`src/rtl/cpu_pkg.sv`:
```
// Shared CPU definitions: fetch FSM encoding, default bus widths, PC step and reset address.
package cpu_pkg;

  localparam int ADDR_W_DEF = 32;
  localparam int DATA_W_DEF = 32;
  localparam int PC_STEP    = 4;
  localparam logic [31:0] RESET_ADDR = 32'h0000_0000;

  typedef enum logic [1:0] {
    ST_IDLE = 2'd0,
    ST_REQ  = 2'd1,
    ST_DONE = 2'd2,
    ST_ERR  = 2'd3
  } fetch_state_e;

endpackage

```
`src/rtl/inst_fetch_unit_if.sv`:
```
// Control-unit / instruction-memory bundle seen by the fetch unit.
// The slave modport is the fetch unit's view; master is the surrounding CPU.
interface inst_fetch_unit_if
  import cpu_pkg::*;
#(
  parameter int ADDR_W = ADDR_W_DEF,
  parameter int DATA_W = DATA_W_DEF
);
  logic              fetchStart;
  logic [ADDR_W-1:0] pcAddress;
  logic              memReq;
  logic [ADDR_W-1:0] memAddr;
  logic              memAck;
  logic [DATA_W-1:0] memRdata;
  logic [DATA_W-1:0] instOut;
  logic [ADDR_W-1:0] pcPlus4;
  logic              fetchDone;
  logic              busy;
  logic              fault;

  modport slave (
    input  fetchStart, pcAddress, memAck, memRdata,
    output memReq, memAddr, instOut, pcPlus4, fetchDone, busy, fault
  );

  modport master (
    output fetchStart, pcAddress, memAck, memRdata,
    input  memReq, memAddr, instOut, pcPlus4, fetchDone, busy, fault
  );
endinterface

```
`src/rtl/fetch_timeout_ctr.sv`:
```
// Wait counter for an outstanding memory request; only built with FETCH_TIMEOUT_EN.
`ifdef FETCH_TIMEOUT_EN
module fetch_timeout_ctr #(
  parameter int TIMEOUT_CYCLES = 16
)(
  input  logic clk,
  input  logic rst,
  input  logic clr_i,
  input  logic inc_i,
  output logic expire_o
);
  localparam int CNT_W = $clog2(TIMEOUT_CYCLES + 1);

  logic [CNT_W-1:0] cnt_q;

  // Fires on the edge that would complete the TIMEOUT_CYCLES-th idle wait cycle.
  assign expire_o = inc_i && (cnt_q == CNT_W'(TIMEOUT_CYCLES - 1));

  always_ff @(posedge clk or posedge rst) begin
    if (rst) begin
      cnt_q <= '0;
    end else if (clr_i) begin
      cnt_q <= '0;
    end else if (inc_i) begin
      cnt_q <= cnt_q + 1'b1;
    end
  end
endmodule
`endif

```
`src/rtl/inst_fetch_unit.sv`:
```
// IF stage: one instruction-memory read per fetchStart, result latched into the IR.
// Optional memAck timeout is enabled by defining FETCH_TIMEOUT_EN.
module inst_fetch_unit
  import cpu_pkg::*;
#(
  parameter int ADDR_W         = ADDR_W_DEF,
  parameter int DATA_W         = DATA_W_DEF,
  parameter int TIMEOUT_CYCLES = 16
)(
  input  logic              CLK,
  input  logic              RST,
  inst_fetch_unit_if.slave  bus
);
  fetch_state_e      state_q;
  logic              mem_req_q;
  logic              fetch_done_q;
  logic              busy_q;
  logic              fault_q;
  logic [ADDR_W-1:0] mem_addr_q;
  logic [ADDR_W-1:0] pc_plus4_q;
  logic [DATA_W-1:0] inst_q;

  logic start_ok;
  logic start_bad;
  logic timeout_hit;

  assign start_ok  = (state_q == ST_IDLE) && bus.fetchStart && (bus.pcAddress[1:0] == 2'b00);
  assign start_bad = (state_q == ST_IDLE) && bus.fetchStart && (bus.pcAddress[1:0] != 2'b00);

`ifdef FETCH_TIMEOUT_EN
  fetch_timeout_ctr #(
    .TIMEOUT_CYCLES (TIMEOUT_CYCLES)
  ) u_timeout (
    .clk      (CLK),
    .rst      (RST),
    .clr_i    (start_ok),
    .inc_i    ((state_q == ST_REQ) && !bus.memAck),
    .expire_o (timeout_hit)
  );
`else
  logic unused_cfg;
  assign unused_cfg  = (TIMEOUT_CYCLES == 0);
  assign timeout_hit = 1'b0;
`endif

  always_ff @(posedge CLK or posedge RST) begin
    if (RST) begin
      state_q      <= ST_IDLE;
      mem_req_q    <= 1'b0;
      fetch_done_q <= 1'b0;
      busy_q       <= 1'b0;
      fault_q      <= 1'b0;
      mem_addr_q   <= ADDR_W'(RESET_ADDR);
      pc_plus4_q   <= '0;
      inst_q       <= '0;
    end else begin
      fetch_done_q <= 1'b0;
      case (state_q)
        ST_IDLE: begin
          if (start_ok) begin
            mem_addr_q <= bus.pcAddress;
            pc_plus4_q <= bus.pcAddress + ADDR_W'(PC_STEP);
            mem_req_q  <= 1'b1;
            busy_q     <= 1'b1;
            fault_q    <= 1'b0;
            state_q    <= ST_REQ;
          end else if (start_bad) begin
            fault_q <= 1'b1;
            busy_q  <= 1'b1;
            state_q <= ST_ERR;
          end
        end
        ST_REQ: begin
          // An ack wins over a timeout landing on the same edge.
          if (bus.memAck) begin
            inst_q       <= bus.memRdata;
            mem_req_q    <= 1'b0;
            fetch_done_q <= 1'b1;
            state_q      <= ST_DONE;
          end else if (timeout_hit) begin
            mem_req_q <= 1'b0;
            fault_q   <= 1'b1;
            state_q   <= ST_ERR;
          end
        end
        ST_DONE, ST_ERR: begin
          busy_q  <= 1'b0;
          state_q <= ST_IDLE;
        end
        default: begin
          state_q <= ST_IDLE;
        end
      endcase
    end
  end

  assign bus.memReq    = mem_req_q;
  assign bus.memAddr   = mem_addr_q;
  assign bus.instOut   = inst_q;
  assign bus.pcPlus4   = pc_plus4_q;
  assign bus.fetchDone = fetch_done_q;
  assign bus.busy      = busy_q;
  assign bus.fault     = fault_q;
endmodule

```
`src/flat_wrapper.sv`:
```
// flat-port wrapper written by rule: the top's interface ports become plain ports
module inst_fetch_unit_flat import cpu_pkg::*;
#(
  parameter int ADDR_W         = ADDR_W_DEF,
  parameter int DATA_W         = DATA_W_DEF,
  parameter int TIMEOUT_CYCLES = 16
)
  (CLK, RST, bus_fetchStart, bus_pcAddress, bus_memAck, bus_memRdata, bus_memReq, bus_memAddr, bus_instOut, bus_pcPlus4, bus_fetchDone, bus_busy, bus_fault);
  inst_fetch_unit_if #(.ADDR_W(ADDR_W), .DATA_W(DATA_W)) bus_i ();
  input  logic CLK;
  input  logic RST;
  input wire logic [$bits(bus_i.fetchStart)-1:0] bus_fetchStart;
  input wire logic [$bits(bus_i.pcAddress)-1:0] bus_pcAddress;
  input wire logic [$bits(bus_i.memAck)-1:0] bus_memAck;
  input wire logic [$bits(bus_i.memRdata)-1:0] bus_memRdata;
  output wire logic [$bits(bus_i.memReq)-1:0] bus_memReq;
  output wire logic [$bits(bus_i.memAddr)-1:0] bus_memAddr;
  output wire logic [$bits(bus_i.instOut)-1:0] bus_instOut;
  output wire logic [$bits(bus_i.pcPlus4)-1:0] bus_pcPlus4;
  output wire logic [$bits(bus_i.fetchDone)-1:0] bus_fetchDone;
  output wire logic [$bits(bus_i.busy)-1:0] bus_busy;
  output wire logic [$bits(bus_i.fault)-1:0] bus_fault;
  assign bus_i.fetchStart = bus_fetchStart;
  assign bus_i.pcAddress = bus_pcAddress;
  assign bus_i.memAck = bus_memAck;
  assign bus_i.memRdata = bus_memRdata;
  assign bus_memReq = bus_i.memReq;
  assign bus_memAddr = bus_i.memAddr;
  assign bus_instOut = bus_i.instOut;
  assign bus_pcPlus4 = bus_i.pcPlus4;
  assign bus_fetchDone = bus_i.fetchDone;
  assign bus_busy = bus_i.busy;
  assign bus_fault = bus_i.fault;
  inst_fetch_unit #(.ADDR_W(ADDR_W), .DATA_W(DATA_W), .TIMEOUT_CYCLES(TIMEOUT_CYCLES)) u_core (.CLK(CLK), .RST(RST), .bus(bus_i));
endmodule
```
`config.mk`:
```
export PLATFORM = ihp-sg13g2
export DESIGN_NAME = inst_fetch_unit_flat
export DESIGN_NICKNAME = d
export VERILOG_FILES = /design/src/rtl/cpu_pkg.sv /design/src/rtl/inst_fetch_unit_if.sv /design/src/rtl/fetch_timeout_ctr.sv /design/src/rtl/inst_fetch_unit.sv /design/src/flat_wrapper.sv
export SDC_FILE = /design/constraint.sdc
export NUM_CORES = 1
export LEC_CHECK = 0
export BUFFER_PORTS_ARGS = -buffer_cell sg13g2_buf_2
export CAP_MARGIN = 10
export CORE_AREA = 18 18 156 186
export CTS_CLUSTER_SIZE = 6
export DETAILED_ROUTE_END_ITERATION = 12
export DIE_AREA = 0 0 174 204
export HOLD_SLACK_MARGIN = 0.06
export PLACE_DENSITY = 0.67
export SETUP_SLACK_MARGIN = 0.05
export SYNTH_ARGS = -nofsm -noshare
export SYNTH_HDL_FRONTEND = slang
export SYNTH_SLANG_ARGS = --single-unit
```
`constraint.sdc`:
```
create_clock -name CLK -period 2.67 [get_ports CLK]
set_input_delay 0.267 -clock CLK [delete_from_list [all_inputs] [get_ports CLK]]
set_output_delay 0.267 -clock CLK [all_outputs]
set_load 0.01 [all_outputs]
```
`ihp-sg13g2_excerpts/config.mk`:
```
# Excerpt of ihp-sg13g2/config.mk
# A value set with ?= is a default, which the design's own settings replace.
export DONT_USE_CELLS += \
sg13g2_lgcp_1 \
sg13g2_sighold \
sg13g2_slgcp_1 \
sg13g2_dfrbp_2
export IO_PLACER_V ?= Metal2
export IO_PLACER_H ?= Metal3
export MIN_ROUTING_LAYER    ?= Metal2
export MAX_ROUTING_LAYER    ?= Metal5
```
`ihp-sg13g2_excerpts/tech.lef`:
```
# Excerpt of ihp-sg13g2/lef/sg13g2_tech.lef
LAYER Metal2
  TYPE ROUTING ;
  DIRECTION VERTICAL ;
  PITCH 0.48 ;
  WIDTH 0.20 ;
END Metal2
LAYER Metal3
  TYPE ROUTING ;
  DIRECTION HORIZONTAL ;
  PITCH 0.42 ;
  WIDTH 0.20 ;
END Metal3
LAYER Metal4
  TYPE ROUTING ;
  DIRECTION VERTICAL ;
  PITCH 0.48 ;
  WIDTH 0.20 ;
END Metal4
LAYER Metal5
  TYPE ROUTING ;
  DIRECTION HORIZONTAL ;
  PITCH 0.42 ;
  WIDTH 0.20 ;
END Metal5
# Excerpt of ihp-sg13g2/lef/sg13g2_stdcell.lef
SITE CoreSite
  CLASS CORE ;
  SIZE 0.48 BY 3.78 ;
END CoreSite
```
`ihp-sg13g2_excerpts/setRC.tcl`:
```
# Excerpt of ihp-sg13g2/setRC.tcl
# Resistance in kohm and capacitance in pF, per um of wire. Final timing uses extracted values instead.
set_layer_rc -layer Metal2 -resistance 2.53519E-03 -capacitance 1.69121E-04
set_layer_rc -layer Metal3 -resistance 1.54329E-03 -capacitance 1.82832E-04
set_layer_rc -layer Metal4 -resistance 6.31424E-04 -capacitance 1.66454E-04
set_layer_rc -layer Metal5 -resistance 6.84051E-04 -capacitance 8.57431E-05
set_wire_rc -signal -resistance 2.07259E-03 -capacitance 1.73072E-04
set_wire_rc -clock -resistance 2.48603E-03 -capacitance 1.44812E-04
```
`ihp-sg13g2_excerpts/cells.lib`:
```
/* Excerpt of the cell library that the flow read, with its values unchanged. Cells: for some kinds
   of gate, the type with the most total area after synthesis of the first run. Some cells of the
   worst setup path after synthesis of the first run are included. Delay tables are given for some
   arcs of that path. Further tables are examples, with their first few index points only.
   Everything else is left out. */
/* ihp-sg13g2/lib/sg13g2_stdcell_typ_1p20V_25C.lib */
library (sg13g2_stdcell_typ_1p20V_25C) {
  delay_model : table_lookup;
  capacitive_load_unit (1,pf);
  leakage_power_unit : "1pW";
  time_unit : "1ns";
  voltage_unit : "1V";
  input_threshold_pct_fall : 50;
  input_threshold_pct_rise : 50;
  nom_temperature : 25;
  nom_voltage : 1.2;
  output_threshold_pct_fall : 50;
  output_threshold_pct_rise : 50;
  slew_lower_threshold_pct_fall : 20;
  slew_lower_threshold_pct_rise : 20;
  slew_upper_threshold_pct_fall : 80;
  slew_upper_threshold_pct_rise : 80;
  operating_conditions (sg13g2_stdcell_typ_1p20V_25C) {
    process : 1;
    temperature : 25;
    voltage : 1.2;
  }
  power_lut_template (POWER_7x7ds1) {
    variable_1 : input_transition_time;
    variable_2 : total_output_net_capacitance;
  }
  lu_table_template (TIMING_DELAY_7x7ds1) {
    variable_1 : input_net_transition;
    variable_2 : total_output_net_capacitance;
  }
  power_lut_template (passive_POWER_7x1ds1) {
    variable_1 : input_transition_time;
  }
  cell (sg13g2_dfrbpq_1) {
    area : 48.9888;
    cell_leakage_power : 510.516;
    pin (Q) {
      direction : "output";
      function : "IQ";
    }
    pin (CLK) {
      direction : "input";
      capacitance : 0.00276968;
      internal_power () {
        rise_power (passive_POWER_7x1ds1) {
          index_1 ("0.0186, 0.0966");
          values ( \
            "0.0110468, 0.0106605" \
          );
        }
      }
    }
    pin (D) {
      direction : "input";
      capacitance : 0.00141962;
    }
    pin (RESET_B) {
      direction : "input";
      capacitance : 0.00508666;
    }
    ff (IQ,IQN) {
      clear : "RESET_B'";
      clocked_on : "CLK";
      next_state : "D";
    }
  }
  cell (sg13g2_mux2_1) {
    area : 18.144;
    cell_leakage_power : 246.339;
    pin (X) {
      direction : "output";
      function : "(!S*A0)+(S*A1)";
      internal_power () {
        related_pin : "S";
        rise_power (POWER_7x7ds1) {
          index_1 ("0.0186, 0.0966, 0.174");
          index_2 ("0.001, 0.0234, 0.039");
          values ( \
            "0.00907677, 0.00945737, 0.00948487", \
            "0.00898543, 0.00934673, 0.00940513", \
            "0.00895423, 0.00924473, 0.00930633" \
          );
        }
      }
    }
    pin (A0) {
      direction : "input";
      capacitance : 0.00278055;
    }
    pin (A1) {
      direction : "input";
      capacitance : 0.00288461;
    }
    pin (S) {
      direction : "input";
      capacitance : 0.00505031;
    }
  }
  cell (sg13g2_nand4_1) {
    area : 10.8864;
    pin (Y) {
      direction : "output";
      function : "!(A*B*C*D)";
      timing () {
        related_pin : "C";
        timing_sense : negative_unate;
        timing_type : combinational;
        cell_fall (TIMING_DELAY_7x7ds1) {
          index_1 ("0.0186, 0.0966, 0.174, 0.3294, 0.6408, 1.263, 2.5074");
          index_2 ("0.001, 0.0234, 0.039, 0.0648, 0.108, 0.18, 0.3");
          values ( \
            "0.0791897, 0.257114, 0.379621, 0.581898, 0.920276, 1.48483, 2.42468", \
            "0.10484, 0.287102, 0.410026, 0.612881, 0.951772, 1.51633, 2.45636", \
            "0.122763, 0.31317, 0.436788, 0.639716, 0.978718, 1.5433, 2.48382", \
            "0.149237, 0.359991, 0.487556, 0.692292, 1.03187, 1.59691, 2.53813", \
            "0.184844, 0.43981, 0.57861, 0.793643, 1.13878, 1.70466, 2.64554", \
            "0.231357, 0.56474, 0.728882, 0.968928, 1.3381, 1.91894, 2.86522", \
            "0.305536, 0.750595, 0.96008, 1.24848, 1.67121, 2.30329, 3.28792" \
          );
        }
      }
    }
    pin (A) {
      direction : "input";
      capacitance : 0.00287103;
    }
    pin (B) {
      direction : "input";
      capacitance : 0.00301034;
    }
    pin (C) {
      direction : "input";
      capacitance : 0.00302907;
    }
    pin (D) {
      direction : "input";
      capacitance : 0.00299934;
    }
  }
  cell (sg13g2_nor4_2) {
    area : 21.7728;
    pin (Y) {
      direction : "output";
      function : "!(A+B+C+D)";
      timing () {
        related_pin : "A";
        timing_sense : negative_unate;
        timing_type : combinational;
        cell_rise (TIMING_DELAY_7x7ds1) {
          index_1 ("0.0186, 0.0966, 0.174, 0.3294, 0.6408, 1.263, 2.5074");
          index_2 ("0.001, 0.0468, 0.078, 0.1296, 0.216, 0.36, 0.6");
          values ( \
            "0.111204, 0.386114, 0.570494, 0.875226, 1.38517, 2.23498, 3.65122", \
            "0.13666, 0.41212, 0.597162, 0.9026, 1.41326, 2.26325, 3.67965", \
            "0.153314, 0.431654, 0.616906, 0.92241, 1.43355, 2.28362, 3.69974", \
            "0.175937, 0.465974, 0.651832, 0.95763, 1.47227, 2.31937, 3.73643", \
            "0.202236, 0.523651, 0.715443, 1.02435, 1.53574, 2.3867, 3.80406", \
            "0.226634, 0.61119, 0.819002, 1.14323, 1.66535, 2.51877, 3.93516", \
            "0.251214, 0.738489, 0.981652, 1.3404, 1.89618, 2.77534, 4.20275" \
          );
        }
      }
    }
    pin (A) {
      direction : "input";
      capacitance : 0.00575888;
    }
    pin (B) {
      direction : "input";
      capacitance : 0.00571716;
    }
    pin (C) {
      direction : "input";
      capacitance : 0.00567206;
    }
    pin (D) {
      direction : "input";
      capacitance : 0.00553397;
    }
  }
  cell (sg13g2_o21ai_1) {
    area : 9.072;
    cell_leakage_power : 126.64;
    pin (Y) {
      direction : "output";
      function : "!((A1+A2)*B1)";
      timing () {
        related_pin : "A2";
        timing_sense : negative_unate;
        timing_type : combinational;
        cell_rise (TIMING_DELAY_7x7ds1) {
          index_1 ("0.0186, 0.0966, 0.174, 0.3294, 0.6408, 1.263, 2.5074");
          index_2 ("0.001, 0.0234, 0.039, 0.0648, 0.108, 0.18, 0.3");
          values ( \
            "0.0584838, 0.216364, 0.323736, 0.501108, 0.797254, 1.29094, 2.11355", \
            "0.0878974, 0.251992, 0.359716, 0.537206, 0.834034, 1.32767, 2.1505", \
            "0.108542, 0.286795, 0.394957, 0.572486, 0.869307, 1.3633, 2.186", \
            "0.138326, 0.351492, 0.466028, 0.646014, 0.942668, 1.43697, 2.25916", \
            "0.182284, 0.454787, 0.590403, 0.787454, 1.09313, 1.58775, 2.4096", \
            "0.246029, 0.602823, 0.773941, 1.01491, 1.36082, 1.8818, 2.7062", \
            "0.341258, 0.812032, 1.03885, 1.34698, 1.78162, 2.39048, 3.28783" \
          );
        }
      }
    }
    pin (A1) {
      direction : "input";
      capacitance : 0.00337155;
    }
    pin (A2) {
      direction : "input";
      capacitance : 0.0033406;
    }
    pin (B1) {
      direction : "input";
      capacitance : 0.00320963;
    }
  }
}
```
# [The excerpt's cells in the synthesized netlist of the first run]
[synth_cell_usage] lib_cell="dfrbpq_1" n=100 area_um2=4898.9
[synth_cell_usage] lib_cell="mux2_1" n=56 area_um2=1016.1
[synth_cell_usage] lib_cell="o21ai_1" n=36 area_um2=326.6
[synth_cell_usage] lib_cell="nand4_1" n=9 area_um2=98.0
[synth_cell_usage] lib_cell="nor4_2" n=4 area_um2=87.1
[synth_cell_usage] lib_cell="other types (17)" n=142 area_um2=1344.5
[synth_cell_usage] lib_cell="all cells" n=347 area_um2=7771.1

# [Cell delays on the worst setup path before layout of the first run]
# No wires, ideal clock.
[synth_launch] kind="input-to-reg" input_arrival_ns=0.2670
[synth_arcs] lib_cell="nand4_1" arc="D -> Y" edges="rise -> fall" input_slew_ns=0.0000 fanout=6 output_load_pF=0.0250 cell_delay_ns=0.2667
[synth_arcs] lib_cell="nor4_2" arc="A -> Y" edges="fall -> rise" input_slew_ns=0.3003 fanout=2 output_load_pF=0.0118 cell_delay_ns=0.2398
[synth_arcs] lib_cell="buf_8" arc="A -> X" edges="rise -> rise" input_slew_ns=0.1729 fanout=10 output_load_pF=0.0306 cell_delay_ns=0.1300
[synth_arcs] lib_cell="nand4_1" arc="C -> Y" edges="rise -> fall" input_slew_ns=0.0357 fanout=1 output_load_pF=0.0050 cell_delay_ns=0.1172
[synth_arcs] lib_cell="xor2_1" arc="B -> X" edges="fall -> fall" input_slew_ns=0.1049 fanout=1 output_load_pF=0.0032 cell_delay_ns=0.1205
[synth_arcs] lib_cell="o21ai_1" arc="A2 -> Y" edges="fall -> rise" input_slew_ns=0.0548 fanout=1 output_load_pF=0.0014 cell_delay_ns=0.0751
[synth_path_end] arrival_ns=1.2162 required_time_ns=2.5424 slack_ns=1.3262

==> metrics.yaml, run 1 <==
status:
  status: "finished, violations left"
  violations: "max-fanout violations"
global_routing:
  grt_usage_pct: 6.27
  antenna_found_initial: 0
  grt_pass1_wl_mm: 25.0
  grt.overflow.total: 0
  grt_max_degree: 17
  grt_pass1_vias: 3522
timing:
  drv_slew: 0
  worstMarginPinSlew_ns: 0.447
  setup_viol: 0
  fin_crit_sh_pct: 57.9
  relSlewSlack_pct: 82.2
  whs_ns: 0.153
  timing.fmax_ghz: 0.646
  drv_fanout: 1
  tns_ns: 0
  post-route-min-period_ns: 1.55
  hold_viol_final: 0
  clock_skew_ns: 0.0158
  rsz0062_at_grt: "false"
setup_path:
  worstSetupEndpointType: "flop"
  critPathLaunch: "bus_pcAddress[2]"
  r2r-end: "u_core.bus.memAddr[14]"
  cp.required_ns: 2.83
  critical_path.startpoint_type: "input pin"
  crit_fanout: 8
  crit_path_end: "u_core.bus.pcPlus4[31]"
  ff2ff_setup_slack_ns: 1.21
  rr_startpoint: "u_core.state_q[1]"
  worstRegToRegCells: 5
  path_class: "in -> reg"
  cp.arrival_ns: 1.71
synth:
  synth_cells: 347
  syn_avg_cell_area_sq_um: 22.4
  synth_cell_types: 22
  seq_area_frac_synth_pct: 63.0
  ys_warn_count: 1
  syn_area_sq_um: 7770
  synth_top_cell_by_area: "dfrbpq_1"
  synth.top_cells.by_area: "dfrbpq_1 (63%), mux2_1 (13%), o21ai_1 (4.2%)"
  synth_fp_nets: 415
  synth_top_area_share_pct: 63.0
  synth_seq_cells: 100
floorplan:
  rows: 44
  tap_cells: 0
  die_h_microns: 204
  core_sq_um: 22900
  dieArea_sq_um: 35500
  start_util_pct: 33.9
  die_w_microns: 174
  ios: 168
detailed_routing:
  wl_mm: 16.4
  ant_nets: 0
  avgViaCountPerCell: 5.62
  firstDrtPassIters: 4
  drcViolationCount: 0
  drt_iter0_markers: 94
  routedWlPerCell_microns: 29.3
  via_count: 3153
placed_design:
  hpwl_mm: 13.5
  place_congestion: 0.572
  io_buffers: 167
final_layout:
  drive_above_1_share_pct: 33.9
  fill_cells: 1335
  seqCellArea_sq_um: 4900
  multi_input_area_sq_um: 2610
  post-route-util_pct: 44.4
  fin_nets: 619
  area_growth_pct: 31.0
  antenna_cells: 0
pwr:
  power.switching_mw: 1.30
  peakVddDrop_uv: 7760
  cellLeakagePower_nw: 869
  comb_power_share_pct: 22.3
  internal_power_mw: 4.64
  swShare_pct: 21.8
  powerDensity_nw_per_um2: 583
  p_seq_share_pct: 54.8
  p_clk_share_pct: 22.9
clock_tree:
  cts_tree: "done"
  cts.sinks: 100
  clkTransAtPathRegs_ns: 0.03
  root_buffer: "buf_8"
  worstSkewPairLatency_ns: 0.30
  postCtsSetupBuffers: 0
  cts_max_level: 4
  ctsHoldBuffers: 0
  cts_buffers: 17
  cts_max_path_buffers: 2
  postCtsResizedCells: 0
min_path:
  hp-class: "in -> reg"
flow_run:
  maxCapViolCount: 0
[logic make-up (layout without fill, tap and decap cells)]
group | count (synthesis) | after routing | synth area share (%)
and+or+nand+nor | 89 | 89 | 10.1
buffers and inverters | 31 | 245 | 3.32
DFF | 100 | 100 | 63.0
muxes | 57 | 57 | 13.3
xor gates and xnor gates | 29 | 29 | 5.42
AOI/OAI and AO/OA | 41 | 41 | 4.79
[flip-flops by register name (all words and copies together) (netlist names)]
register / cells
u_core.bus.fault: 1
u_core.bus.busy: 1
u_core.bus.fetchDone: 1
u_core.bus.pcPlus4: 32
u_core.bus.instOut: 32
u_core.bus.memReq: 1
u_core.state_q: 2
u_core.bus.memAddr: 30
[final cells by class]
class	instances	area share, %
clock buffers	17	7.36
clock inverters	12	0.642
inverters	11	0.588
multi-input cells	216	25.7
flip-flops and latches	100	48.1
repair buffers	205	17.6
[how the worst min path moves through the flow]
stage | startpoint | to | slack (ns) | cells past startpoint
after global placement | u_core.state_q[1] | u_core.bus.busy | 0.26 | 1
after global routing | bus_memRdata[0] | u_core.bus.instOut[0] | 0.1 | 2
final | bus_memRdata[1] | u_core.bus.instOut[1] | 0.15 | 2
after CTS | bus_memRdata[1] | u_core.bus.instOut[1] | 0.14 | 2
after detailed placement | u_core.state_q[1] | u_core.bus.busy | 0.27 | 1
after floorplan | u_core.state_q[1] | u_core.state_q[0] | 0.26 | 1
[cell usage in the layout (no fill, tap or decap)]
cell type	instances
a21oi_1	5
and2_1	3
buf_1	37
buf_16	16
buf_2	168
buf_8	1
dfrbpq_1	100
inv_1	23
mux2_1	56
mux2_2	1
nand2_1	44
nand3_1	11
nand4_1	9
nor2_1	10
nor2b_1	1
nor3_1	3
nor4_1	2
nor4_2	4
o21ai_1	36
or2_1	1
or4_1	1
xnor2_1	13
xor2_1	16
[Yosys cell counts]
library cell	count
buf_8	1
nor4_2	4
nand3_1	11
inv_1	11
nor3_1	3
nor4_1	2
dfrbpq_1	100
a21oi_1	5
nor2b_1	1
mux2_1	56
and2_1	3
xnor2_1	13
nor2_1	10
xor2_1	16
buf_1	14
mux2_2	1
or4_1	1
buf_4	5
or2_1	1
o21ai_1	36
nand4_1	9
nand2_1	44
[power by group through the flow]
stage	clock network [mW]	registers (mW)	logic [mW]
floorplan	0	3.39	0.483
global placement	0	3.26	1.35
detailed placement	0	3.28	1.36
CTS	1.39	3.27	1.37
global route	1.45	3.32	1.46
finish	1.36	3.26	1.32
[metrics by stage]
step                power (mW)  setup slack (ns)  cell area (sq um)  cells
floorplan                 3.87             0.473               7770    347
global placement          4.61             0.843               9370    532
detailed placement        4.64             0.783               9370    532
CTS                       6.02              1.11              10200    561
global route              6.23             0.944              10200    561
finish                    5.94              1.12              10200    561
[per-layer routing]
metal	GRT usage (%)	wire, microns	up-vias
Metal3	10.7	7750	6
Metal5	0	0	-
Metal2	14.9	8670	1456
Metal1	-	-	1691
Metal4	0	17	0
[worst max-delay path: stages]
cell	delay, ns
buf_2	0.09
nand4_1	0.39
nor4_2	0.33
buf_1	0.23
nand4_1	0.15
xor2_1	0.14
o21ai_1	0.10
Note: power is estimated with default switching activity, not from simulation.
==> run 2, diff against run 1 <==
--- a/config.mk
+++ b/config.mk
@@ -5,12 +5,13 @@
 export SDC_FILE = /design/constraint.sdc
 export NUM_CORES = 1
 export LEC_CHECK = 0
+export ABC_AREA = 1
 export BUFFER_PORTS_ARGS = -buffer_cell sg13g2_buf_2
 export CAP_MARGIN = 10
-export CORE_AREA = 18 18 156 186
+export CORE_AREA = 18 18 155 186
 export CTS_CLUSTER_SIZE = 6
 export DETAILED_ROUTE_END_ITERATION = 12
-export DIE_AREA = 0 0 174 204
+export DIE_AREA = 0 0 173 204
 export HOLD_SLACK_MARGIN = 0.06
 export PLACE_DENSITY = 0.67
 export SETUP_SLACK_MARGIN = 0.05
==> constraint.sdc (replaced) <==
create_clock -name CLK -period 1.5 [get_ports CLK]
set_input_delay 0.15 -clock CLK [delete_from_list [all_inputs] [get_ports CLK]]
set_output_delay 0.15 -clock CLK [all_outputs]
set_load 0.01 [all_outputs]
==> run 2 against run 1 <==
The run still ends with max-fanout violations unresolved. First-iteration DRC count grew 48%. Critical path depth grew 3. Clock skew shrank 0.013 ns. Clock-buffer cell count is the same. Cell area grew 11%. Critical path type unchanged. Register-to-register slack lost 0.96 ns. Via count grew 15%.
==> metrics.yaml, run 2 <==
synth:
  synth-simple-area-share_pct: 13.1  # +3.0 points
  yosys-top-cells-count: "dfrbpq_1 (100), inv_1 (48), nor2_1 (45)"
  synth_cell_types: 22  # unchanged
  ys_warn_count: 1  # unchanged
  synth.top_cells.by_area: "dfrbpq_1 (63%), mux2_1 (8.9%), nor2_1 (4.2%)"
  synth_compound_area_share_pct: 7.13  # +2.3 points
  ys.flop_type: "dfrbpq_1"
  synth_comb_area_leader: "simple AND/OR/NAND/NOR gates"
  synth_most_common_cell: "dfrbpq_1"
  syn_avg_cell_area_sq_um: 19.4  # -13%
  synth_fp_nets: 468  # +13%
  syn_area_sq_um: 7760  # -0.12%
  synthMuxAreaShare_pct: 9.14  # -4.2 points
  synth_seq_cells: 100  # unchanged
  synth_top_cell_by_area: "dfrbpq_1"
  seq_area_frac_synth_pct: 63.1  # +0.074 points
  synth_xor_xnor_area_share_pct: 2.24  # -3.2 points
  synth_cells: 400  # +15%
  synth_top_area_share_pct: 63.1  # +0.074 points
flow_run:
  maxCapViolCount: 0  # unchanged
placed_design:
  dp.cells: 618  # +16%
  hpwl_mm: 14.1  # +4.5%
  place_congestion: 0.554  # -3.1%
  io_buffers: 167  # unchanged
setup_path:
  rr_startpoint: "u_core.state_q[1]"
  crit_path_end: "u_core.bus.pcPlus4[30]"
  worstPathCellList: "dlygate4sd3_1, buf_2, nand4_1, nor3_2, nand3_1, nor3_2, buf_8, nand2_1, nand2_1, nand3_1"
  cp.arrival_ns: 1.47  # -0.24 ns
  critPathLaunch: "bus_pcAddress[19]"
  cp.required_ns: 1.66  # -1.17 ns
  ff2ff_setup_slack_ns: 0.25  # -0.96 ns
  worstSetupEndpointType: "flop"
  r2r-end: "u_core.bus.pcPlus4[26]"
  critical_path.startpoint_type: "input pin"
  worstRegToRegCells: 8  # +3
  crit_slowest_cell: "dlygate4sd3_1"
  path_class: "in -> reg"
  crit_fanout: 8  # unchanged
  slowest_delay_ns: 0.35  # -0.04 ns
status:
  violations: "max-fanout violations"
  status: "finished, violations left"
pwr:
  powerDensity_nw_per_um2: 953  # +63%
  cellLeakagePower_nw: 802  # -7.8%
  peakVddDrop_uv: 11400  # +47%
  fin_total_pwr_mw: 10.8  # +81%
global_routing:
  grt_usage_pct: 7.00  # +0.73 points
  grt_max_degree: 17  # unchanged
  grt.overflow.total: 0  # unchanged
  grt_pass1_vias: 3856  # +9.5%
  grt_pass1_wl_mm: 28.0  # +12%
  antenna_found_initial: 0  # unchanged
final_layout:
  antenna_cells: 0  # unchanged
  layout_common_cells: "buf_2 (177), dfrbpq_1 (100), inv_1 (57), buf_1 (53)"
  area_growth_pct: 45.4
  seqCellArea_sq_um: 4900  # unchanged
  multi_input_area_sq_um: 2460  # -5.8%
  fill_cells: 1274  # -4.6%
  mostFrequentLayoutCell: "buf_2"
  stdcell_count: 691  # +23%
  fin_nets: 749  # +21%
  drive_above_1_share_pct: 30.7  # -3.2 points
clock_tree:
  cts_buffers: 17  # unchanged
  clkTransAtPathRegs_ns: 0.03  # about the same
  cts.sinks: 100  # unchanged
  cts_max_level: 4  # unchanged
  cts_max_path_buffers: 2  # unchanged
  cts_tree: "done"
  root_buffer: "buf_8"
  worstSkewPairLatency_ns: 0.29  # about the same
timing:
  tns_ns: 0  # unchanged
  clock_skew_ns: 0.00269  # -0.0131 ns
  drv_slew: 0  # unchanged
  setup_viol: 0  # unchanged
  relSlewSlack_pct: 90.0  # +7.8 points
  timing.fmax_ghz: 0.767
  worstMarginPinSlew_ns: 0.250  # -0.197 ns
  fin_crit_sh_pct: 87.0
  rsz0062_at_grt: "false"
  hold_viol_final: 0  # unchanged
  post-route-min-period_ns: 1.30
  drv_fanout: 1  # unchanged
detailed_routing:
  firstDrtPassIters: 4  # unchanged
  via_count: 3629  # +15%
  routedWlPerCell_microns: 26.2  # -10%
  drcViolationCount: 0  # unchanged
  drt_iter0_markers: 139  # +48%
  avgViaCountPerCell: 5.25  # -6.6%
  ant_nets: 0  # unchanged
  wl_mm: 18.1  # +10%
floorplan:
  rows: 44  # unchanged
  die_w_microns: 173  # -0.57%
  start_util_pct: 34.2  # +0.32 points
  dieArea_sq_um: 35300  # -0.57%
  tap_cells: 0  # unchanged
  die_h_microns: 204  # unchanged
  ios: 168  # unchanged
  core_sq_um: 22700  # -1.0%
min_path:
  hp-class: "in -> reg"
==> run 2: changes by cell type in the layout (fill, tap and decap cells not counted), moves of 9 or more <==
cell,delta
a21oi_1,+28
buf_1,+16
buf_2,+9
dlygate4sd3_1,+44
inv_1,+34
mux2_1,-18
nor2_1,+34
o21ai_1,-19
xor2_1,-16
==> run 2: cell families after synthesis <==
family | count (synthesis)
muxes | 39
xor gates and xnor gates | 12
and+or+nand+nor | 124
buffers and inverters | 67
DFF | 100
AOI/OAI and AO/OA | 58
==> run 2: layout make-up <==
cell class	count	share of cell area, %
multi-input cells	233	21.8
repair buffers	280	25.1
flip-flops and latches	100	43.4
inverters	49	2.43
clock buffers	17	6.64
clock inverters	12	0.579
==> run 2: worst min path at each step <==
stage | slack (ns) | cells after the start | start | end
5_1_grt | 0.07 | 3 | bus_pcAddress[6] | u_core.bus.memAddr[6]
3_5_place_dp | 0.28 | 1 | u_core.bus.pcPlus4[0] | u_core.bus.pcPlus4[0]
6_report | 0.07 | 3 | bus_pcAddress[6] | u_core.bus.memAddr[6]
3_3_place_gp | 0.28 | 1 | u_core.bus.pcPlus4[0] | u_core.bus.pcPlus4[0]
2_1_floorplan | 0.22 | 1 | bus_pcAddress[2] | u_core.bus.pcPlus4[2]
4_1_cts | 0.06 | 2 | bus_pcAddress[19] | u_core.bus.memAddr[19]
==> run 2: routing by layer <==
layer	vias up	global-route usage [%]	wire [microns]
Metal2	1654	17.5	9680
Metal1	1959	-	-
Metal4	0	0	89
Metal5	-	0	0
Metal3	16	11.3	8360
==> run 2: worst max-delay path: cells and delay by family <==
kind	cells	cell delay (ns)
AND/OR/NAND/NOR	7	0.75
buffers and inverters	3	0.57
==> run 2: per-stage QoR <==
step                util, %  setup slack, ns  hold slack, ns  instance area, sq um
finish                 49.8            0.196          0.0724                 11300
global route           49.8           0.0525          0.0672                 11300
CTS                    49.6           0.0828          0.0606                 11300
detailed placement     43.0           -0.115           0.279                  9740
global placement       43.0          -0.0594           0.277                  9740
floorplan                 -           -0.110           0.222                  7770
==> run 2: where the power goes <==
part	total (mW)	internal (mW)	switching, mW
registers	5.75	5.32	0.421
logic	2.59	1.38	1.21
clock network	2.43	1.62	0.805
total	10.8	8.32	2.44
==> run 2: timing repair <==
item	CTS	global route
gates resized for setup	0	4
endpoints found under the hold margin	43	1
setup endpoints to repair	0	17
hold buffers	43	1
setup buffers	0	0
